This design was run with modified .lib files in place of the original ASAP7 PDK's. Gate delays, capacitances and power were changed (see the excerpt below), so these are not the results of the original ASAP7. The PDK's .lef, .gds and wire RC files are unchanged.

<file path="config.mk">
export PLATFORM = asap7
export DESIGN_NAME = powlib_ffarb
export DESIGN_NICKNAME = d
export VERILOG_FILES = /design/src/rtl/powlib_ffarb_pkg.sv /design/src/rtl/powlib_flipflop.sv /design/src/rtl/powlib_rrpick.sv /design/src/rtl/powlib_ffarb.sv
export SDC_FILE = /design/constraint.sdc
export NUM_CORES = 1
export LEC_CHECK = 0
export ABC_AREA = 1
export BC_NLDM_LIB_FILES = /design/modified/asap7sc7p5t_AO_RVT_FF_nldm_211120.lib /design/modified/asap7sc7p5t_INVBUF_RVT_FF_nldm_220122.lib /design/modified/asap7sc7p5t_OA_RVT_FF_nldm_211120.lib /design/modified/asap7sc7p5t_SIMPLE_RVT_FF_nldm_211120.lib /design/modified/asap7sc7p5t_SEQ_RVT_FF_nldm_220123.lib
export BUFFER_PORTS_ARGS = -buffer_cell BUFx3_ASAP7_75t_R
export CELL_PAD_IN_SITES_DETAIL_PLACEMENT = 0
export CELL_PAD_IN_SITES_GLOBAL_PLACEMENT = 1
export CORE_ASPECT_RATIO = 0.7
export CORE_MARGIN = 1.2
export CORE_UTILIZATION = 25
export CORNER = BC
export CTS_BUF_LIST = BUFx8_ASAP7_75t_R
export DETAILED_ROUTE_END_ITERATION = 8
export GPL_ROUTABILITY_DRIVEN = 0
export PLACE_DENSITY = 0.64
export REMOVE_ABC_BUFFERS = 1
export SETUP_SLACK_MARGIN = 40.0
export SYNTH_ARGS = -nofsm -noshare
export SYNTH_HDL_FRONTEND = slang
export SYNTH_HIERARCHICAL = 1
export SYNTH_MINIMUM_KEEP_SIZE = 0
export SYNTH_SLANG_ARGS = --single-unit
</file>
<file path="constraint.sdc">
# times in ps, capacitances in fF
create_clock -name clk -period 190 [get_ports clk]
set_input_delay 9.5 -clock clk [delete_from_list [all_inputs] [get_ports clk]]
set_output_delay 9.5 -clock clk [all_outputs]
set_load 2 [all_outputs]
</file>
<file path="src/rtl/powlib_ffarb_pkg.sv">
// Shared definitions for the round-robin burst arbiter:
// FSM state encodings and a constant clog2 used for sizing.
package powlib_ffarb_pkg;

    typedef enum logic {
        PFFARB_IDLE  = 1'b0,
        PFFARB_GRANT = 1'b1
    } pffarb_state_t;

    function automatic int clog2(input int v);
        int r;
        r = 0;
        for (int x = v - 1; x > 0; x = x >> 1)
            r++;
        return r;
    endfunction

endpackage

</file>
<file path="src/rtl/powlib_flipflop.sv">
// Register with synchronous active-low reset to INIT and
// an optional load enable (EVLD=1 loads only when vld).
module powlib_flipflop #(
    parameter int           W    = 8,
    parameter logic [W-1:0] INIT = '0,
    parameter bit           EVLD = 1'b1
) (
    input  logic         clk,
    input  logic         rst,
    input  logic [W-1:0] d,
    input  logic         vld,
    output logic [W-1:0] q
);

    always_ff @(posedge clk) begin
        if (!rst)
            q <= INIT;
        else if (!EVLD || vld)
            q <= d;
    end

endmodule

</file>
<file path="src/rtl/powlib_rrpick.sv">
// Combinational round-robin picker: first set request
// found scanning from ptr upward, wrapping mod N.
module powlib_rrpick #(
    parameter int N  = 4,
    parameter int IW = 2
) (
    input  logic [N-1:0]  req,
    input  logic [IW-1:0] ptr,
    output logic [N-1:0]  pick,
    output logic [IW-1:0] idx,
    output logic          any
);

    always_comb begin
        int j;
        logic [IW-1:0] jj;
        j    = 0;
        jj   = '0;
        pick = '0;
        idx  = '0;
        any  = 1'b0;
        for (int k = 0; k < N; k++) begin
            j = int'(ptr) + k;
            if (j >= N)
                j = j - N;
            jj = IW'(j);
            if (!any && req[jj]) begin
                any      = 1'b1;
                pick[jj] = 1'b1;
                idx      = jj;
            end
        end
    end

endmodule

</file>
<file path="src/rtl/powlib_ffarb.sv">
// Round-robin arbiter granting bounded bursts of up to MAXB
// beats from N requesters into one shared output register.
module powlib_ffarb
    import powlib_ffarb_pkg::*;
#(
    parameter int           W    = 8,
    parameter int           N    = 4,
    parameter int           MAXB = 4,
    parameter logic [W-1:0] INIT = '0,
    localparam int          IW   = (N > 1) ? clog2(N) : 1,
    localparam int          CW   = clog2(MAXB + 1)
) (
    input  logic           clk,
    input  logic           rst,
    input  logic [N*W-1:0] in_data,
    input  logic [N-1:0]   in_vld,
    output logic [N-1:0]   in_rdy,
    output logic [W-1:0]   out_data,
    output logic           out_vld,
    input  logic           out_rdy,
    output logic [N-1:0]   gnt,
    output logic [IW-1:0]  gnt_idx
);

    pffarb_state_t state;
    logic [IW-1:0] ptr;
    logic [IW-1:0] ptr_nxt;
    logic [CW-1:0] cnt;
    logic [N-1:0]  pick;
    logic [IW-1:0] pick_idx;
    logic          any;
    logic          ld;
    logic          beat;
    logic          last;
    logic          vld_g;
    logic [W-1:0]  data_g;

    powlib_rrpick #(.N(N), .IW(IW)) u_pick (
        .req  (in_vld),
        .ptr  (ptr),
        .pick (pick),
        .idx  (pick_idx),
        .any  (any)
    );

    assign vld_g  = in_vld[gnt_idx];
    assign data_g = in_data[int'(gnt_idx)*W +: W];
    assign ld     = !out_vld || out_rdy;
    assign beat   = (state == PFFARB_GRANT) && vld_g && ld;
    assign last   = (cnt == CW'(MAXB - 1));
    assign in_rdy = (state == PFFARB_GRANT && ld) ? gnt : '0;
    assign ptr_nxt = (int'(gnt_idx) >= N - 1) ? '0 : gnt_idx + 1'b1;

    powlib_flipflop #(.W(W), .INIT(INIT), .EVLD(1'b1)) u_out (
        .clk (clk),
        .rst (rst),
        .d   (data_g),
        .vld (beat),
        .q   (out_data)
    );

    always_ff @(posedge clk) begin
        if (!rst) begin
            state   <= PFFARB_IDLE;
            gnt     <= '0;
            gnt_idx <= '0;
            ptr     <= '0;
            cnt     <= '0;
            out_vld <= 1'b0;
        end else begin
            if (beat)
                out_vld <= 1'b1;
            else if (out_rdy)
                out_vld <= 1'b0;
            case (state)
                PFFARB_IDLE: begin
                    if (any) begin
                        gnt     <= pick;
                        gnt_idx <= pick_idx;
                        cnt     <= '0;
                        state   <= PFFARB_GRANT;
                    end
                end
                PFFARB_GRANT: begin
                    if (beat)
                        cnt <= cnt + 1'b1;
                    // a dropped valid also ends the burst
                    if ((beat && last) || !vld_g) begin
                        state <= PFFARB_IDLE;
                        gnt   <= '0;
                        ptr   <= ptr_nxt;
                        cnt   <= '0;
                    end
                end
            endcase
        end
    end

endmodule

</file>
<file path="asap7_excerpts/config.mk">
# From asap7/config.mk (excerpt)
# A value set with ?= is a default, which the design's own settings replace.
export DONT_USE_CELLS          = *x1p*_ASAP7* *xp*_ASAP7*
export DONT_USE_CELLS          += SDF* ICG*
export IO_PLACER_H             ?= M4
export IO_PLACER_V             ?= M5
export MIN_ROUTING_LAYER       ?= M2
export MIN_CLK_ROUTING_LAYER   ?= M4
export MAX_ROUTING_LAYER       ?= M7
</file>
<file path="asap7_excerpts/tech.lef">
# From asap7/lef/asap7_tech_1x_201209.lef (excerpt)
LAYER M1
  TYPE ROUTING ;
  DIRECTION VERTICAL ;
  PITCH 0.036 ;
  WIDTH 0.018 ;
END M1
LAYER M2
  TYPE ROUTING ;
  DIRECTION HORIZONTAL ;
  WIDTH 0.018 ;
  PITCH 0.045 0.036 ;
END M2
LAYER M3
  TYPE ROUTING ;
  DIRECTION VERTICAL ;
  PITCH 0.036 ;
  WIDTH 0.018 ;
END M3
LAYER M4
  TYPE ROUTING ;
  DIRECTION HORIZONTAL ;
  PITCH 0.048 ;
  WIDTH 0.024 ;
END M4
LAYER M5
  TYPE ROUTING ;
  DIRECTION VERTICAL ;
  PITCH 0.048 ;
  WIDTH 0.024 ;
END M5
LAYER M6
  TYPE ROUTING ;
  DIRECTION HORIZONTAL ;
  PITCH 0.064 ;
  WIDTH 0.032 ;
END M6
LAYER M7
  TYPE ROUTING ;
  DIRECTION VERTICAL ;
  PITCH 0.064 ;
  WIDTH 0.032 ;
  TYPE ROUTING ;
  DIRECTION VERTICAL ;
END M7
# From asap7/lef/asap7sc7p5t_28_R_1x_220121a.lef (excerpt)
SITE asap7sc7p5t
  CLASS CORE ;
  SIZE 0.054 BY 0.270 ;
END asap7sc7p5t
</file>
<file path="asap7_excerpts/setRC.tcl">
# From asap7/setRC.tcl (excerpt)
# kohm/um and fF/um, for estimates until the routed wires are extracted.
set_layer_rc -layer M2 -resistance 4.62311E-02 -capacitance 1.84542E-01
set_layer_rc -layer M3 -resistance 3.63251E-02 -capacitance 1.53955E-01
set_layer_rc -layer M4 -resistance 2.03083E-02 -capacitance 1.89434E-01
set_layer_rc -layer M5 -resistance 1.93005E-02 -capacitance 1.71593E-01
set_layer_rc -layer M6 -resistance 1.18619E-02 -capacitance 1.76146E-01
set_layer_rc -layer M7 -resistance 1.25311E-02 -capacitance 1.47030E-01
set_wire_rc -signal -resistance 3.23151E-02 -capacitance 1.73323E-01
set_wire_rc -clock -resistance 5.13971E-02 -capacitance 1.44549E-01
</file>
<file path="asap7_excerpts/modified/cells.lib">
/* modified .lib: these are not the original PDK's values */
/* Excerpt of the modified library that the flow read. Cells: for some kinds of gate, the type with
   the most instances after synthesis of run 1. It also covers part of the worst setup path after
   synthesis of run 1. Delay tables are given for some arcs of that path, cut to the rows and
   columns near its slews and loads. Further tables are examples, with their first few index points
   only. Units and nominal conditions, the same in each file, are given once. Other cells,
   attributes and tables are omitted. */
/* /design/modified/asap7sc7p5t_AO_RVT_FF_nldm_211120.lib (modified) */
library (asap7sc7p5t_AO_RVT_FF_nldm_211120) {
  delay_model : table_lookup;
  capacitive_load_unit (1,ff);
  leakage_power_unit : "1pW";
  time_unit : "1ps";
  voltage_unit : "1V";
  nom_voltage : 0.77;
  lu_table_template (delay_template_7x7_x1) {
    variable_1 : input_net_transition;
    variable_2 : total_output_net_capacitance;
  }
  power_lut_template (power_template_7x7_x1) {
    variable_1 : input_transition_time;
    variable_2 : total_output_net_capacitance;
  }
  cell (AOI21x1_ASAP7_75t_R) {
    area : 0.11664;
    leakage_power () {
      value : 84.0243;
    }
    pin (Y) {
      direction : output;
      function : "(!A1 * !B) + (!A2 * !B)";
      timing () {
        related_pin : "A1";
        timing_sense : negative_unate;
        timing_type : combinational;
        cell_rise (delay_template_7x7_x1) {
          index_1 ("5, 10");
          index_2 ("2.88, 5.76, 11.52");
          values ( \
            "8.93627, 14.1089, 24.3489", \
            "9.72685, 14.9295, 25.2095" \
          );
        }
      }
      internal_power () {
        related_pin : "B";
        when : "(!A1 * !A2)";
        rise_power (power_template_7x7_x1) {
          index_1 ("5, 10");
          index_2 ("0.36, 0.72, 1.44");
          values ( \
            "0.370272, 0.375723, 0.381389", \
            "0.364041, 0.367065, 0.3724" \
          );
        }
      }
    }
    pin (A1) {
      direction : input;
      capacitance : 1.02903;
      rise_capacitance : 1.01532;
      fall_capacitance : 1.02903;
    }
    pin (A2) {
      direction : input;
      capacitance : 0.904509;
      rise_capacitance : 0.903737;
      fall_capacitance : 0.904509;
    }
    pin (B) {
      direction : input;
      capacitance : 1.03054;
      rise_capacitance : 1.03054;
      fall_capacitance : 1.02848;
    }
  }
}
/* /design/modified/asap7sc7p5t_INVBUF_RVT_FF_nldm_220122.lib (modified) */
library (asap7sc7p5t_INVBUF_RVT_FF_nldm_211120) {
  lu_table_template (delay_template_7x7_x1) {
    variable_1 : input_net_transition;
    variable_2 : total_output_net_capacitance;
  }
  cell (BUFx2_ASAP7_75t_R) {
    area : 0.0729;
    leakage_power () {
      value : 161.78;
    }
    pin (Y) {
      direction : output;
      function : "A";
      timing () {
        related_pin : "A";
        timing_sense : positive_unate;
        timing_type : combinational;
        cell_rise (delay_template_7x7_x1) {
          index_1 ("5, 10");
          index_2 ("1.44, 2.88");
          values ( \
            "6.4165, 7.5729", \
            "7.1875, 8.34095" \
          );
        }
      }
    }
    pin (A) {
      direction : input;
      capacitance : 0.438552;
      rise_capacitance : 0.438552;
      fall_capacitance : 0.438297;
    }
  }
  cell (INVx1_ASAP7_75t_R) {
    area : 0.04374;
    leakage_power () {
      value : 33.5947;
    }
    pin (Y) {
      direction : output;
      function : "!A";
    }
    pin (A) {
      direction : input;
      capacitance : 0.574321;
      rise_capacitance : 0.57429;
      fall_capacitance : 0.574321;
    }
  }
  cell (INVx6_ASAP7_75t_R) {
    area : 0.11664;
    pin (Y) {
      direction : output;
      function : "!A";
      timing () {
        related_pin : "A";
        timing_sense : negative_unate;
        timing_type : combinational;
        cell_rise (delay_template_7x7_x1) {
          index_1 ("10, 20, 40");
          index_2 ("5.76, 11.52, 23.04");
          values ( \
            "5.73177, 7.87457, 12.0122", \
            "7.47596, 10.309, 14.697", \
            "9.89734, 13.6832, 19.3853" \
          );
        }
      }
    }
    pin (A) {
      direction : input;
      capacitance : 3.24789;
      rise_capacitance : 3.24789;
      fall_capacitance : 3.24597;
    }
  }
}
/* /design/modified/asap7sc7p5t_OA_RVT_FF_nldm_211120.lib (modified) */
library (asap7sc7p5t_OA_RVT_FF_nldm_211120) {
  lu_table_template (delay_template_7x7_x1) {
    variable_1 : input_net_transition;
    variable_2 : total_output_net_capacitance;
  }
  cell (OA21x2_ASAP7_75t_R) {
    area : 0.10206;
    leakage_power () {
      value : 99.4501;
    }
    pin (Y) {
      direction : output;
      function : "(A1 * B) + (A2 * B)";
      timing () {
        related_pin : "A2";
        timing_sense : positive_unate;
        timing_type : combinational;
        cell_rise (delay_template_7x7_x1) {
          index_1 ("10, 20, 40");
          index_2 ("1.44, 2.88");
          values ( \
            "13.1082, 15.114", \
            "15.2619, 17.2624", \
            "18.2084, 20.2612" \
          );
        }
      }
    }
    pin (A1) {
      direction : input;
      capacitance : 0.445217;
      rise_capacitance : 0.439286;
      fall_capacitance : 0.445217;
    }
    pin (A2) {
      direction : input;
      capacitance : 0.466913;
      rise_capacitance : 0.466913;
      fall_capacitance : 0.466863;
    }
    pin (B) {
      direction : input;
      capacitance : 0.458151;
      rise_capacitance : 0.458151;
      fall_capacitance : 0.453061;
    }
  }
}
/* /design/modified/asap7sc7p5t_SIMPLE_RVT_FF_nldm_211120.lib (modified) */
library (asap7sc7p5t_SIMPLE_RVT_FF_nldm_250407) {
  lu_table_template (delay_template_7x7) {
    variable_1 : input_net_transition;
    variable_2 : total_output_net_capacitance;
  }
  power_lut_template (power_template_7x7) {
    variable_1 : input_transition_time;
    variable_2 : total_output_net_capacitance;
  }
  cell (AND2x2_ASAP7_75t_R) {
    area : 0.08748;
    cell_leakage_power : 99.6146;
    leakage_power () {
      value : 99.6146;
    }
    pin (Y) {
      direction : output;
      function : "(A * B)";
      timing () {
        related_pin : "A";
        timing_sense : positive_unate;
        timing_type : combinational;
        cell_rise (delay_template_7x7) {
          index_1 ("5, 10, 20");
          index_2 ("1.44, 2.88, 5.76");
          values ( \
            "11.8744, 13.9077, 17.4151", \
            "12.667, 14.6983, 18.2011", \
            "14.0815, 16.1236, 19.6367" \
          );
        }
      }
    }
    pin (A) {
      direction : input;
      capacitance : 0.441111;
      rise_capacitance : 0.441111;
      fall_capacitance : 0.432304;
    }
    pin (B) {
      direction : input;
      capacitance : 0.450069;
      rise_capacitance : 0.449388;
      fall_capacitance : 0.450069;
    }
  }
  cell (NAND2x1_ASAP7_75t_R) {
    area : 0.08748;
    cell_leakage_power : 82.5158;
    leakage_power () {
      value : 82.5158;
    }
    pin (Y) {
      direction : output;
      function : "(!A) + (!B)";
      internal_power () {
        related_pin : "B";
        rise_power (power_template_7x7) {
          index_1 ("5, 10");
          index_2 ("0.72, 1.44, 2.88");
          values ( \
            "0.292661, 0.319973, 0.344963", \
            "0.266924, 0.29062, 0.318182" \
          );
        }
      }
    }
    pin (A) {
      direction : input;
      capacitance : 1.20846;
      rise_capacitance : 1.20846;
      fall_capacitance : 1.17075;
    }
    pin (B) {
      direction : input;
      capacitance : 1.21022;
      rise_capacitance : 1.20841;
      fall_capacitance : 1.21022;
    }
  }
  cell (NAND2x2_ASAP7_75t_R) {
    area : 0.1458;
    pin (Y) {
      direction : output;
      function : "(!A) + (!B)";
      timing () {
        related_pin : "B";
        timing_sense : negative_unate;
        timing_type : combinational;
        cell_fall (delay_template_7x7) {
          index_1 ("10, 20, 40, 80, 160");
          index_2 ("1.44, 2.88, 5.76, 11.52");
          values ( \
            "3.3585, 4.33951, 5.94856, 9.06931", \
            "4.06185, 5.35713, 7.41157, 10.6945", \
            "4.85754, 6.58817, 9.31745, 13.5457", \
            "5.64339, 7.89064, 11.5533, 17.1851", \
            "6.09118, 9.10196, 13.9263, 21.4784" \
          );
        }
      }
    }
    pin (A) {
      direction : input;
      capacitance : 2.35098;
      rise_capacitance : 2.35098;
      fall_capacitance : 2.28053;
    }
    pin (B) {
      direction : input;
      capacitance : 2.48837;
      rise_capacitance : 2.4841;
      fall_capacitance : 2.48837;
    }
  }
  cell (NOR2x1_ASAP7_75t_R) {
    area : 0.08748;
    cell_leakage_power : 67.4332;
    leakage_power () {
      value : 67.4332;
    }
    pin (Y) {
      direction : output;
      function : "(!A * !B)";
      timing () {
        related_pin : "A";
        timing_sense : negative_unate;
        timing_type : combinational;
        cell_rise (delay_template_7x7) {
          index_1 ("5, 10");
          index_2 ("0.72, 1.44");
          values ( \
            "4.11866, 5.26536", \
            "4.85846, 6.04176" \
          );
        }
      }
    }
    pin (A) {
      direction : input;
      capacitance : 0.969602;
      rise_capacitance : 0.936948;
      fall_capacitance : 0.969602;
    }
    pin (B) {
      direction : input;
      capacitance : 0.982729;
      rise_capacitance : 0.982729;
      fall_capacitance : 0.980985;
    }
  }
  cell (OR2x2_ASAP7_75t_R) {
    area : 0.08748;
    cell_leakage_power : 138.839;
    leakage_power () {
      value : 138.839;
    }
    pin (Y) {
      direction : output;
      function : "(A) + (B)";
      timing () {
        related_pin : "A";
        timing_sense : positive_unate;
        timing_type : combinational;
        cell_rise (delay_template_7x7) {
          index_1 ("5, 10, 20");
          index_2 ("1.44, 2.88");
          values ( \
            "8.85589, 10.3162", \
            "9.82353, 11.28", \
            "11.6473, 13.1037" \
          );
        }
      }
    }
    pin (A) {
      direction : input;
      capacitance : 0.516707;
      rise_capacitance : 0.50536;
      fall_capacitance : 0.516707;
    }
    pin (B) {
      direction : input;
      capacitance : 0.514838;
      rise_capacitance : 0.514838;
      fall_capacitance : 0.514324;
    }
  }
  cell (XOR2x2_ASAP7_75t_R) {
    area : 0.16038;
    cell_leakage_power : 203.459;
    leakage_power () {
      value : 203.459;
    }
    pin (Y) {
      direction : output;
      function : "(A * !B) + (!A * B)";
      timing () {
        related_pin : "A";
        timing_sense : non_unate;
        timing_type : combinational;
        cell_rise (delay_template_7x7) {
          index_1 ("5, 10");
          index_2 ("1.44, 2.88, 5.76");
          values ( \
            "19.7156, 21.9221, 25.6782", \
            "20.9679, 23.178, 26.9333" \
          );
        }
      }
    }
    pin (A) {
      direction : input;
      capacitance : 0.786703;
      rise_capacitance : 0.725788;
      fall_capacitance : 0.786703;
    }
    pin (B) {
      direction : input;
      capacitance : 0.854575;
      rise_capacitance : 0.854575;
      fall_capacitance : 0.849408;
    }
  }
}
/* /design/modified/asap7sc7p5t_SEQ_RVT_FF_nldm_220123.lib (modified) */
library (asap7sc7p5t_SEQ_RVT_FF_nldm_220123) {
  lu_table_template (delay_template_7x7) {
    variable_1 : input_net_transition;
    variable_2 : total_output_net_capacitance;
  }
  power_lut_template (passive_power_template_7x1) {
    variable_1 : input_transition_time;
  }
  cell (DFFHQNx1_ASAP7_75t_R) {
    area : 0.2916;
    leakage_power () {
      value : 143.163;
    }
    pin (QN) {
      direction : output;
      function : "IQN";
      timing () {
        related_pin : "CLK";
        timing_sense : non_unate;
        timing_type : rising_edge;
        cell_rise (delay_template_7x7) {
          index_1 ("5, 10, 20");
          index_2 ("0.72, 1.44, 2.88");
          values ( \
            "28.6917, 31.5233, 36.153", \
            "30.0286, 32.8264, 37.4614", \
            "32.2079, 35.0412, 39.6701" \
          );
        }
      }
    }
    pin (CLK) {
      direction : input;
      capacitance : 0.51157;
      rise_capacitance : 0.5071;
      fall_capacitance : 0.51157;
      internal_power () {
        when : "(!D * !QN)";
        fall_power (passive_power_template_7x1) {
          index_1 ("5, 10");
          values ( \
            "0.970818, 0.962981" \
          );
        }
      }
    }
    pin (D) {
      direction : input;
      capacitance : 0.608923;
      rise_capacitance : 0.608923;
      fall_capacitance : 0.606871;
    }
    ff (IQN,IQNN) {
      clocked_on : "CLK";
      next_state : "!D";
    }
  }
}
</file>
# results with the modified .lib
==> After elaboration in Yosys (flattened, before gate mapping) <==
Index checks and enable logic that the tools add are counted.
{ "classes": {"muxes": 48, "n_shift": 1, "n_lt_le_gt_ge": 14, "n_eq_ne": 4, "reduce_logical": 23, "addsub": 9, "n_bitwise": 4, "mul": 0, "div": 0} }
{ "ops": {"columns": ["cell", "n"], "rows": [
  ["variable part select 32 x 6 -> 8 bit", 1],
  ["two-way mux 4 bit", 7],
  ["two-way mux 2 bit", 9],
  ["two-way mux 1 bit", 17],
  ["< comparator 2 x 3 -> 1 bit (second input constant)", 5],
  ["bitwise OR 4 bit", 3],
  ["logical AND 1 bit", 11],
  ["binary-select mux 1 bit (select 2 bit)", 5],
  [">= comparator 3 bit (second input constant)", 3],
  ["two-way mux 3 bit", 3],
  ["demux 1 bit (select 2 bit)", 4],
  [">= comparator 2 x 1 -> 1 bit (second input constant)", 4],
  ["one-hot mux 4 bit (2 select lines)", 1],
  ["AND reduction 2 bit", 4],
  ["subtractor 2 x 1 -> 2 bit (second input constant)", 4],
  ["adder 2 x 2 -> 3 bit (second input constant)", 2],
  ["one-hot mux 3 bit (2 select lines)", 1],
  ["zero test 1 bit", 5],
  ["adder 2 x 1 -> 3 bit (second input constant)", 1],
  ["adder 3 x 1 -> 3 bit (second input constant)", 1],
  ["== test 3 x 2 -> 1 bit (second input constant)", 1],
  [">= comparator 2 x 3 -> 1 bit (second input constant)", 1],
  ["!= test 3 x 1 -> 1 bit (second input constant)", 1],
  ["adder 2 x 1 -> 2 bit (second input constant)", 1],
  ["7 further kinds", 8]
]} }
{ "word_totals": {"ram_bits": 0, "mem_count": 0, "in_bits": 39, "mem_bits_ro": 0, "latch_bits": 0, "elab_cells": 110, "reg_bits": 21} }

==> Longest topological paths before layout <==
Gate-level depths: netlist of run 1.
{ "depth": {"depth_word": 16, "depth_mapped": 15, "mapped_depth_nobuf": 14} }

==> By module <==
The synthesis of run 1 kept the hierarchy.
{ "modules_own_cells": {"columns": ["module", "area_each_um2", "cells_per_inst", "n_inst"], "rows": [
  ["powlib_ffarb", 15.936, 139, 1],
  ["powlib_rrpick", 9.112, 83, 1],
  ["powlib_flipflop", 6.051, 43, 1]
]} }

==> Least setup slack after synthesis of run 1 <==
Ideal clock, no wire load.
{ "synth_timing": {"path_type": "register to register", "from": "register ptr[0]", "to": "register gnt_idx[0]", "required_ps": 177.3, "setup_ps": 12.7, "n_path_buf": 0, "setup_slack_ps": 26.0, "t_arrival_ps": 151.3, "synth_period_minus_slack_ps": 164.0, "stages_incl_launch_ff": 12, "path_cell_list": "DFFHQNx1 -> INVx1 -> INVx6 -> NAND2x2 -> NAND2x2 -> NAND2x2 -> AOI21x1 -> NAND2x2 -> NAND2x1 -> NAND2x1 -> INVx1 -> OA21x2"} }
{ "synth_between": {"elab_chain_cells": 15, "elab_cells_between_ends": 38, "classes_between": "add/sub (7); order compare (4); mux (20); reduce/logical (7)"} }
{ "synth_rtl": {"columns": ["element", "line_no", "text"], "rows": [
  ["start: declaration", "powlib_ffarb.sv:26", "logic [IW-1:0] ptr;"],
  ["start signal: assignment", "powlib_ffarb.sv:91", "ptr <= ptr_nxt;"],
  ["parallel branches: the longest is 13 deep, another holds adder 2 x 1 -> 3 bit", null, null],
  ["two-way mux 1 bit (*)", "powlib_rrpick.sv:27", "if (!any && req[jj]) begin"],
  ["net any", "powlib_ffarb.sv:31", "logic any;"],
  ["AND reduction 2 bit (no line) (*)", null, null],
  ["end signal: assignment", "powlib_ffarb.sv:79", "gnt_idx <= pick_idx;"],
  ["end: declaration", "powlib_ffarb.sv:22", "output logic [IW-1:0] gnt_idx"]
]} }
Mark *: on every way through the listed nets, which the timed path passes. The select of a mux whose other input is x is not followed.
A chain may end at the register's enable or synchronous reset.

==> Worst setup path after layout of run 1 <==
{ "layout_timing": {"from": "register ptr[0]", "to": "register cnt[0]"} }
{ "layout_between": {"elab_chain_cells": 16, "elab_cells_between_ends": 35, "classes_between": "add/sub (7); order compare (4); eq/ne (1); mux (16); reduce/logical (7)"} }
{ "layout_rtl": {"columns": ["element", "line_no", "text"], "rows": [
  ["parallel branches: the longest is 13 deep, another holds adder 2 x 1 -> 3 bit", null, null],
  ["two-way mux 1 bit (*)", "powlib_rrpick.sv:27", null],
  ["net any", "powlib_ffarb.sv:31", null],
  ["!= test 2 bit (no line) (*)", null, null],
  ["AND reduction 2 bit (no line) (*)", null, null],
  ["end signal: assignment", "powlib_ffarb.sv:86", "cnt <= cnt + 1'b1;"],
  ["end: declaration", "powlib_ffarb.sv:28", "logic [CW-1:0] cnt;"]
]} }
Marks and branches as above.

==> Use of the excerpt's cells after synthesis of run 1 <==
{ "synth_cell_usage": {"columns": ["cell_type", "n", "area_um2"], "rows": [
  ["NAND2x1", 51, 4.461],
  ["AOI21x1", 26, 3.033],
  ["INVx1", 22, 0.962],
  ["DFFHQNx1", 21, 6.124],
  ["NOR2x1", 20, 1.750],
  ["OA21x2", 14, 1.429],
  ["NAND2x2", 11, 1.604],
  ["OR2x2", 10, 0.875],
  ["INVx6", 8, 0.933],
  ["AND2x2", 8, 0.700],
  ["BUFx2", 5, 0.364],
  ["XOR2x2", 2, 0.321],
  ["types not in the excerpt (15)", 67, 8.544],
  ["all cells", 265, 31.099]
]} }

==> Slew, load and delay along the worst setup path after synthesis of run 1 <==
Ideal clock, no wire load.
{ "synth_path_start": {"path_type": "register to register", "launch_clock_arrival_ps": 0.0} }
{ "synth_arcs": {"columns": ["cell_type", "pins", "edge_in_out", "in_slew_ps", "fanout", "load_cap_fF", "cell_delay_ps", "out_arrival_ps"], "rows": [
  ["DFFHQNx1", "CLK to QN", "rise to rise", 0.0, 1, 0.57, 26.8, 26.8],
  ["INVx1", "A to Y", "rise to fall", 9.9, 3, 6.39, 15.1, 41.9],
  ["INVx6", "A to Y", "fall to rise", 25.5, 9, 12.43, 11.6, 53.5],
  ["NAND2x2", "B to Y", "rise to fall", 14.6, 3, 3.84, 5.4, 58.9],
  ["NAND2x2", "A to Y", "fall to rise", 8.0, 5, 5.40, 7.5, 66.4],
  ["NAND2x2", "A to Y", "rise to fall", 11.3, 3, 3.23, 4.6, 71.0],
  ["AOI21x1", "A1 to Y", "fall to rise", 6.4, 6, 10.04, 22.0, 93.0],
  ["NAND2x2", "B to Y", "rise to fall", 43.6, 2, 2.24, 5.9, 98.9],
  ["NAND2x1", "B to Y", "fall to rise", 8.0, 1, 1.21, 4.6, 103.5],
  ["NAND2x1", "B to Y", "rise to fall", 9.9, 9, 9.42, 12.9, 116.3],
  ["INVx1", "A to Y", "fall to rise", 23.8, 6, 5.77, 19.5, 135.8],
  ["OA21x2", "A2 to Y", "rise to rise", 29.6, 1, 0.61, 15.5, 151.3]
]} }
{ "synth_capture": {"t_arrival_ps": 151.3, "required_ps": 177.3, "setup_slack_ps": 26.0} }

# results with the modified .lib
==> results of run 1 <==
[cells in the mapped netlist (7+ instances only)]
cell and count:
AND2x2 8, AO21x1 8, AO22x1 8, AOI21x1 26
DFFHQNx1 21, INVx1 22, INVx2 7, INVx6 8
NAND2x1 51, NAND2x2 11, NAND3x1 18, NOR2x1 20
OA21x2 14, OAI21x1 7, OR2x2 10
[flip-flops by register name, summed over array words and instances (netlist names)]
signal and flops:
cnt 3, gnt 4, gnt_idx 2, out_vld 1, ptr 2, state 1, u_out/q 8
[final cells by class]
cell class,instances,share of cell area
Sequential cell,21,0.157
Timing Repair Buffer,71,0.161
Clock buffer,3,0.0135
Tap cell,68,0.0510
Clock inverter,1,0.00187
Multi-Input combinational cell,192,0.542
Inverter,42,0.0735
[per-layer routing]
metal,vias to the layer above,wire length (µm),GRT usage,share of wire
M3,95,287,0.0817,0.41
M6,0,0,0,0
M5,0,17,0.00791,0.024
M1,966,-,-,-
M4,20,65,0.0199,0.093
M7,-,0,0,0
M2,1213,327,0.120,0.47
[power breakdown]
group | internal (mW) | leakage (nW) | switching, mW
combinational | 0.549 | 29.0 | 0.627
sequential | 0.351 | 3.25 | 0.0439
clock | 0.105 | 0.900 | 0.0574
[worst min-delay path by stage]
stage,from,cells after the start,slack (ps),to
2_1_floorplan,rst,2,7,cnt[0]
3_3_place_gp,rst,3,16,cnt[2]
3_5_place_dp,rst,3,16,cnt[2]
4_1_cts,rst,4,3,cnt[2]
5_1_grt,rst,4,3,cnt[2]
6_report,rst,4,2,cnt[2]
[worst max-delay path, delay by kind of cell, from the launching register on]
kind            cells  cell delay, ps
simple gates        7              36
buf+inv             4              36
flops               1              30
compound gates      3              26
[per-stage QoR]
| stage | power [mW] | hold WS, ps | instance area, µm² | setup TNS, ps | worst slack (ps) |
|---|---|---|---|---|---|
| floorplan | 1.29 | 6.99 | 29.9 | -31.3 | -6.02 |
| global placement | 1.51 | 15.8 | 37.3 | 0 | 21.8 |
| detailed placement | 1.52 | 16.1 | 37.3 | 0 | 18.4 |
| CTS | 1.69 | 3.10 | 38.2 | 0 | 40.9 |
| global route | 1.80 | 3.12 | 38.9 | 0 | 42.6 |
| finish | 1.73 | 2.20 | 38.9 | 0 | 47.9 |
[repair_timing]
| item | 4_1_cts | 5_1_grt |
|---|---|---|
| setup buffers | 0 | 8 |
| hold endpoints to repair | 3 | 0 |
| gates resized for setup | 7 | 0 |
| endpoints found under the setup margin | 9 | 3 |
| hold buffers | 1 | 0 |
| pin swaps | 1 | 0 |
[logic make-up after synthesis]
kind of cell | Yosys count
xor gates and xnor gates | 3
DFF | 21
AOI/OAI and AO/OA | 63
buffers and inverters | 52
and+or+nand+nor | 126
==> summary.txt, run 1 <==
Status
  • Status: completed

Place
  • HPWL Detailed: approximately 560 µm
  • I/O Buffers: 57
  • Dpl cells: around 390

Drt
  • Vias per inst: 5.76
  • Total Routed Length: 697 µm
  • Antenna viol nets, final: 0
  • Via count: 2,294
  • DRC: 0
  • Wire per inst: roughly 1.8 µm
  • DRT Pass-1 Iters: 2
  • Initial detailed-routing violation count: 28

Critical path
  • CP max stage delay: ~30 ps
  • Reg2Reg Capture Point: cnt[0]
  • Crit path cell chain: INVx2, BUFx6f, NAND2x1, NAND2x2, NAND2x2, AOI21x1, BUFx3, NAND2x1, NAND2x2, NAND2x1, AOI21x1, BUFx3, OAI21x1, NOR2x1
  • R2R Setup Slk: 48 ps
  • WP data arrival: 153 ps
  • CP Launch Type: flop
  • Reg-to-reg critical path startpoint: ptr[0]
  • CP Max Fanout: 11
  • Critical Path Start: ptr[0]
  • R2R cell count: 14
  • Critical path class: flop to flop
  • Element type at the critical path end: flop
  • Critical Path Sink: cnt[0]
  • WP data required: 201 ps
  • Slowest CP cell: DFFHQNx1

Clocking
  • Clk slew on worst S/H paths: 8 ps
  • Num CTS Buffers: 3
  • CTS max path bufs: 2
  • Root Driver: BUFx8
  • # clock sinks: 21
  • H-tree Lvls: 1
  • CTS tree: done
  • Clk Latency, worst-skew pair: 18 ps

Job
  • Max-cap violations: 0

Synthesis
  • Synthesized area: between 30 and 40 µm²
  • Yosys top cell area share: 0.197
  • Adder-Cell Fraction of Synth Area: 0
  • Avg Synthesized Cell Area: 0.117 µm²
  • Synth area leaders: DFFHQNx1 20%, NAND2x1 14%, AOI21x1 9.8%
  • #FFs+latches synth: 21
  • Async set-reset flop share out of synthesis: 0
  • Cells after synthesis: about 270
  • Compound-cell area share of the yosys netlist: 0.226
  • Simple-Gate Fraction of Synth Area: 0.432
  • Register area share after synthesis: 0.197
  • Post-synthesis xor/xnor area fraction: 0.0155
  • Yosys cell types: 27
  • Ys Warns: 34
  • Synth area leader: DFFHQNx1
  • Largest family of logic cells by synthesized area: simple AND/OR/NAND/NOR gates
  • Top_reg_cell synth: DFFHQNx1

Global route
  • First-pass GRT wire length: roughly 1100 µm
  • Vias in the first global route: 2,262
  • GRT Total Usage: 0.0470
  • Pin count of the biggest net entering global routing: 21
  • GRT overflow: 0

Floorplan
  • Die Y: ~12 µm
  • Row cnt: 34
  • Io pins: between 50 and 60
  • Die footprint: about 180 µm²
  • Die Wd: ~16 µm
  • CORE AREA: approximately 120 µm²
  • Initial Util: 0.255

Hold path
  • Worst Hold Class: primary input to flop

Cells and area
  • Post-Layout Cell Count: 398
  • Proportion of layout cells with a drive suffix above 1: 0.455
  • Area of the multi-input gates: 21.1 µm²
  • Commonest non-fill, non-tap cell in the layout: BUFx3
  • ANT cells: 0
  • Final Core Density: 0.319
  • Layout area overhead: 25.0%
  • Fillers: ~600
  • Reg area: 6.12 µm²
  • Final nets: 370
  • Commonest cells after routing, fill and taps aside: 69 x BUFx3, 49 x NAND2x1, 26 x AOI21x1

Timing
  • Final Hold Viols: 0
  • Post-route minimum period: 142 ps
  • Final worst-path cycle share: 0.748
  • Clk_skew: around 1.1 ps
  • Worst slew margin relative to its limit: 0.837
  • F_max: roughly 7000 MHz
  • Final setup viols: 0
  • Worst Max-Slew Pin Slew: 52.2 ps
  • RSZ-0062 raised after global routing: no
  • Slew Limit Fails: 0

Power
  • Leakage power: 33.2 nW
  • Peak supply drop: 7.58 mV
  • Pwr/cell area: 44,500 nW/µm²
Note: power is estimated with default switching activity, not from simulation.
==> run 2, diff against run 1 <==
Clock period 190 ps to 150 ps, I/O delays scaled along.
# results with the modified .lib
==> summary.txt, run 2 (synthesis gave the netlist of run 1 again) <==
Timing
  • Final setup viols: 0 (unchanged)
  • RSZ-0062 raised after global routing: yes (was no)
  • Setup TNS Final: 0 ps (unchanged)
  • F_max: 7580 MHz (was 7040 MHz)
  • Hold WS: 1.84 ps (was 2.20 ps)
  • Final worst-path cycle share: 0.879 (was 0.748)
  • Slew Limit Fails: 0 (unchanged)
  • Clk_skew: 1.00 ps (was 1.14 ps)
  • Worst slew margin relative to its limit: 0.837 (about the same)
  • Final Hold Viols: 0 (unchanged)
  • Post-route minimum period: 132 ps (was 142 ps)
  • Worst Max-Slew Pin Slew: 52.2 ps (about the same)

Critical path
  • Slowest CP cell: DFFHQNx1 (unchanged)
  • WP data required: 159 ps (was 201 ps)
  • CP max stage delay: 29 ps (was 30 ps)
  • Worst path top cell family by delay: simple AND/OR/NAND/NOR gates (unchanged)
  • WP data arrival: 141 ps (was 153 ps)
  • Crit path cell chain: INVx1, BUFx6f, INVx8, NAND2x2, NAND2x2, OR2x2, NAND2x2, NAND2x2, NAND2x1, NAND2x1, NAND2x1, AOI21x1, BUFx3, OAI21x1, NOR2x1 (was INVx2, BUFx6f, NAND2x1, NAND2x2, NAND2x2, AOI21x1, BUFx3, NAND2x1, NAND2x2, NAND2x1, AOI21x1, BUFx3, OAI21x1, NOR2x1)
  • CP Max Fanout: 6 (was 11)
  • CP most frequent cell: NAND2x2
  • Element type at the critical path end: flop (unchanged)
  • Critical path class: flop to flop (unchanged)
  • CP Launch Type: flop (unchanged)
  • CP bufs+invs: 4 (unchanged)

Clocking
  • CTS tree: done (unchanged)
  • H-tree Lvls: 1 (unchanged)
  • Clk Latency, worst-skew pair: 17 ps (was 18 ps)
  • Clk slew on worst S/H paths: 7 ps (was 8 ps)
  • # clock sinks: 21 (unchanged)
  • Num CTS Buffers: 3 (unchanged)
  • CTS max path bufs: 2 (unchanged)
  • Root Driver: BUFx8 (unchanged)

Status
  • Status: completed (unchanged)

Cells and area
  • ANT cells: 0 (unchanged)
  • Max FFs per register: 8 (unchanged)
  • Final Core Density: 0.358 (was 0.319)
  • Final instance area: 43.7 µm² (was 38.9 µm²)
  • Proportion of layout cells with a drive suffix above 1: 0.527 (was 0.455)
  • Commonest non-fill, non-tap cell in the layout: BUFx3 (unchanged)
  • Commonest cells after routing, fill and taps aside: 92 x BUFx3, 45 x NAND2x1, 26 x AOI21x1 (was 69 x BUFx3, 49 x NAND2x1, 26 x AOI21x1)
  • Largest regs: u_out/q x8, gnt x4, cnt x3 (unchanged)
  • Layout area overhead: 40.5% (was 25.0%)
  • Biggest register: u_out/q (unchanged)
  • Final nets: 406 (was 370)

Drt
  • Via count: 2,494 (was 2,294)
  • Initial detailed-routing violation count: 33 (was 28)
  • Total Routed Length: 756 µm (was 697 µm)
  • DRT Pass-1 Iters: 4 (was 2)
  • Antenna viol nets, final: 0 (unchanged)
  • DRC: 0 (unchanged)
  • Wire per inst: 1.74 µm (was 1.75 µm)
  • Vias per inst: 5.75 (was 5.76)

Global route
  • GRT Total Usage: 0.0499 (was 0.0470)
  • Vias in the first global route: 2,430 (was 2,262)
  • GRT overflow: 0 (unchanged)
  • First-pass GRT wire length: 1190 µm (was 1110 µm)
  • Pin count of the biggest net entering global routing: 21 (unchanged)

Floorplan
  • Die Wd: 15.7 µm (unchanged)
  • Die footprint: 185 µm² (unchanged)
  • CORE AREA: 122 µm² (unchanged)
  • Io pins: 58 (unchanged)
  • Die Y: 11.7 µm (unchanged)
  • Row cnt: 34 (unchanged)
  • Initial Util: 0.255 (unchanged)

Place
  • HPWL Detailed: 583 µm (was 564 µm)
  • Placed cell area: 38.1 µm² (was 37.3 µm²)
  • I/O Buffers: 57 (unchanged)

Power
  • Peak supply drop: 9.65 mV (was 7.58 mV)
  • Pwr/cell area: 60,000 nW/µm² (was 44,500 nW/µm²)
  • Leakage power: 42.6 nW (was 33.2 nW)

Hold path
  • Worst Hold Class: primary input to flop (unchanged)

Job
  • Max-cap violations: 0 (unchanged)
## run 2: cell count changes in the layout (fill, tap and decap cells not counted), sizes merged
cell	change
BUF	+36
## run 2: per-stage QoR
| step | worst slack [ps] | power (mW) | cells |
|---|---|---|---|
| after floorplan | -46.0 | 1.64 | 255 |
| after global placement | 7.78 | 2.01 | 394 |
| after detailed placement | 6.24 | 2.01 | 394 |
| after CTS | 20.3 | 2.48 | 425 |
| after global routing | 12.8 | 2.71 | 434 |
| final | 18.1 | 2.62 | 434 |
## run 2: layout make-up
class | instances | area, µm²
multi-input combinational | 192 | 21.9
tap | 68 | 1.98
clock buffer | 3 | 0.525
fill | 586 | 78.3
timing repair buffer | 107 | 10.2
inverter | 42 | 2.89
clock inverter | 1 | 0.0729
sequential | 21 | 6.12
## run 2: tightest hold or removal path: stages
cell and delay, ps:
BUFx3 6, INVx2 8, AOI21x1 5
## run 2: where the power goes
group          total [mW]  internal (mW)  switching, mW
sequential          0.496          0.445         0.0513
combinational        1.92           1.03          0.891
clock               0.209          0.133         0.0766
total                2.62           1.61           1.02
## run 2: final timing paths
check,slack [ps],cells after the start,from,end
worst max register to register,18,15,ptr[0],cnt[0]
worst min register to register,34,3,u_out/q[6],u_out/q[6]
worst max-delay path,18,15,ptr[0],cnt[0]
worst min-delay path,2,3,rst,u_out/q[5]
## run 2: metal layers
metal	wire length (µm)	GRT usage
M5	17	0.00656
M2	353	0.127
M3	318	0.0892
M4	66	0.0197
M7	0	0
M6	0	0
## run 2: timing repair
action,in CTS,in global routing
hold buffers,1,0
setup buffers,26,9
pin swaps,21,21
endpoints found under the hold margin,3,0
gates resized for setup,25,12
cloned,0,0
setup endpoints to repair,20,18
==> run 3, diff against run 2 <==
Settings changed: CORE_MARGIN 1.2 to 2, CORE_UTILIZATION 25 to 43, PLACE_DENSITY 0.64 to 0.93.
# results with the modified .lib
==> summary.txt, run 3 (synthesis gave the netlist of run 1 again) <==
Cells and area
  • Fillers: 320 (was 586)
  • Proportion of layout cells with a drive suffix above 1: 0.517 (was 0.527)
  • ANT cells: 0 (unchanged)
  • Biggest register: u_out/q (unchanged)
  • Commonest cells after routing, fill and taps aside: 85 x BUFx3, 45 x NAND2x1, 26 x AOI21x1 (was 92 x BUFx3, 45 x NAND2x1, 26 x AOI21x1)
  • Final Core Density: 0.625 (was 0.358)
  • Max FFs per register: 8 (unchanged)
  • Area of the multi-input gates: 22.1 µm² (was 21.9 µm²)
  • Final nets: 398 (was 406)
  • Largest regs: u_out/q x8, gnt x4, cnt x3 (unchanged)
  • Reg area: 6.12 µm² (unchanged)
  • Layout area overhead: 37.0% (was 40.5%)
  • Commonest non-fill, non-tap cell in the layout: BUFx3 (unchanged)
  • Post-Layout Cell Count: 408 (was 434)

Global route
  • Pin count of the biggest net entering global routing: 21 (unchanged)
  • GRT Total Usage: 0.0585 (was 0.0499)
  • First-pass GRT wire length: 1190 µm (about the same)
  • GRT overflow: 0 (unchanged)
  • Vias in the first global route: 2,299 (was 2,430)

Drt
  • Initial detailed-routing violation count: 58 (was 33)
  • Total Routed Length: 780 µm (was 756 µm)
  • DRT Pass-1 Iters: 2 (was 4)
  • Vias per inst: 6.17 (was 5.75)
  • DRC: 0 (unchanged)
  • Wire per inst: 1.91 µm (was 1.74 µm)
  • Via count: 2,517 (was 2,494)
  • Antenna viol nets, final: 0 (unchanged)

Timing
  • Worst Max-Slew Pin Slew: 50.1 ps (was 52.2 ps)
  • Worst slew margin relative to its limit: 0.844 (was 0.837)
  • Post-route minimum period: 133 ps (was 132 ps)
  • F_max: 7510 MHz (was 7580 MHz)
  • Hold WS: 1.95 ps (was 1.84 ps)
  • Final setup viols: 0 (unchanged)
  • RSZ-0062 raised after global routing: yes (unchanged)
  • Slew Limit Fails: 0 (unchanged)
  • Final worst-path cycle share: 0.888 (was 0.879)
  • Clk_skew: 0.807 ps (was 1.00 ps)
  • Final Hold Viols: 0 (unchanged)

Power
  • Leakage power: 40.9 nW (was 42.6 nW)
  • Pwr/cell area: 60,900 nW/µm² (was 60,000 nW/µm²)
  • Sw Share: 0.398 (was 0.388)
  • Int Pwr: 1.56 mW (was 1.61 mW)
  • Gate power share: 0.730 (was 0.731)
  • Pwr Total: 2.59 mW (was 2.62 mW)
  • Peak supply drop: 15.3 mV (was 9.65 mV)
  • Psw: 1.03 mW (was 1.02 mW)
  • Clock power share: 0.077 (was 0.080)
  • Sequential share of power: 0.193 (was 0.189)

Hold path
  • Worst Hold Launch: rst (unchanged)
  • Worst Hold Class: primary input to flop (unchanged)
  • Hold Crit Depth: 3 (unchanged)

Critical path
  • Reg-to-reg critical path startpoint: ptr[0] (unchanged)
  • WP data arrival: 141 ps (about the same)
  • R2R cell count: 16 (was 15)
  • WP data required: 158 ps (was 159 ps)
  • Critical Path Start: ptr[0] (unchanged)
  • Critical path class: flop to flop (unchanged)
  • Element type at the critical path end: flop (unchanged)
  • CP Max Fanout: 6 (unchanged)
  • CP Launch Type: flop (unchanged)

Clocking
  • # clock sinks: 21 (unchanged)
  • Root Driver: BUFx8 (unchanged)
  • Clk Latency, worst-skew pair: 17 ps (about the same)
  • CTS max path bufs: 2 (unchanged)
  • H-tree Lvls: 1 (unchanged)
  • Clk slew on worst S/H paths: 7 ps (about the same)
  • CTS tree: done (unchanged)
  • Num CTS Buffers: 3 (unchanged)

Place
  • Dpl cells: 374 (was 394)
  • HPWL Detailed: 571 µm (was 583 µm)
  • I/O Buffers: 57 (unchanged)

Floorplan
  • CORE AREA: 68.2 µm² (was 122 µm²)
  • Io pins: 58 (unchanged)
  • Die Wd: 14.2 µm (was 15.7 µm)
  • Die Y: 11.1 µm (was 11.7 µm)
  • Die footprint: 157 µm² (was 185 µm²)
  • Initial Util: 0.456 (was 0.255)
  • Row cnt: 25 (was 34)

Job
  • Max-cap violations: 0 (unchanged)

Status
  • Status: completed (unchanged)
[run 3: cell count changes in the layout (fill, tap and decap cells not counted), moves of 2 or more]
| cell | delta |
|---|---|
| BUFx3 | -7 |
| BUFx6f | -3 |
| INVx4 | +2 |
| NAND3x1 | -2 |
| NAND3x2 | +2 |
[run 3: per-layer routing]
layer	up-vias	wire length, µm	global-route usage
M7	-	0	0
M6	0	0	0
M5	0	20	0.0109
M4	23	82	0.0251
M3	139	340	0.104
M2	1339	336	0.145
M1	1016	-	-
[run 3: power groups by stage]
stage          registers [mW]  clock network [mW]  logic, mW
2_1_floorplan           0.531                   0       1.10
3_3_place_gp            0.507                   0       1.47
3_5_place_dp            0.507                   0       1.47
4_1_cts                 0.500               0.200       1.79
5_1_grt                 0.504               0.208       1.96
6_report                0.501               0.199       1.89
[run 3: worst max-delay path, cell delays in order (launching register included)]
cell and delay [ps]:
DFFHQNx1 31, INVx2 9, BUFx6f 9, NAND2x2 5, INVx2 4, NOR2x2 4, NAND2x1 4, AOI21x1 10
NAND2x2 4, NAND2x1 5, NAND2x1 5, NAND2x1 5, AOI21x1 5, BUFx3 7, INVx4 4, OAI21x1 6
NOR2x1 4
[run 3: worst paths after layout]
kind / end / slack [ps]
worst max register to register: cnt[2] / 17
worst min register to register: u_out/q[6] / 35
worst min-delay path: u_out/q[5] / 2
worst max-delay path: cnt[2] / 17
[run 3: area by class of cell]
type                    instances  share of cell area
repair inverters                1             0.00103
repair buffers                 98               0.221
flip-flops and latches         21               0.144
multi-input cells             192               0.518
inverters                      42              0.0681
clock buffers                   3              0.0123
well taps                      50              0.0342
clock inverters                 1             0.00103
[run 3: what timing repair did]
| item | CTS | global route |
|---|---|---|
| endpoints found under the setup margin | 21 | 21 |
| hold endpoints to repair | 3 | 0 |
| pin swaps | 31 | 22 |
| setup buffers | 23 | 5 |
| hold buffers | 1 | 0 |
| gates cloned | 1 | 0 |
| resized for setup | 21 | 12 |
[run 3: per-stage QoR]
stage | instance area, µm² | worst slack (ps) | setup TNS, ps
global route | 42.6 | 12.2 | 0
floorplan | 29.9 | -46.0 | -540
detailed placement | 37.4 | 4.45 | 0
finish | 42.6 | 16.8 | 0
global placement | 37.4 | 6.58 | 0
CTS | 41.3 | 19.8 | 0
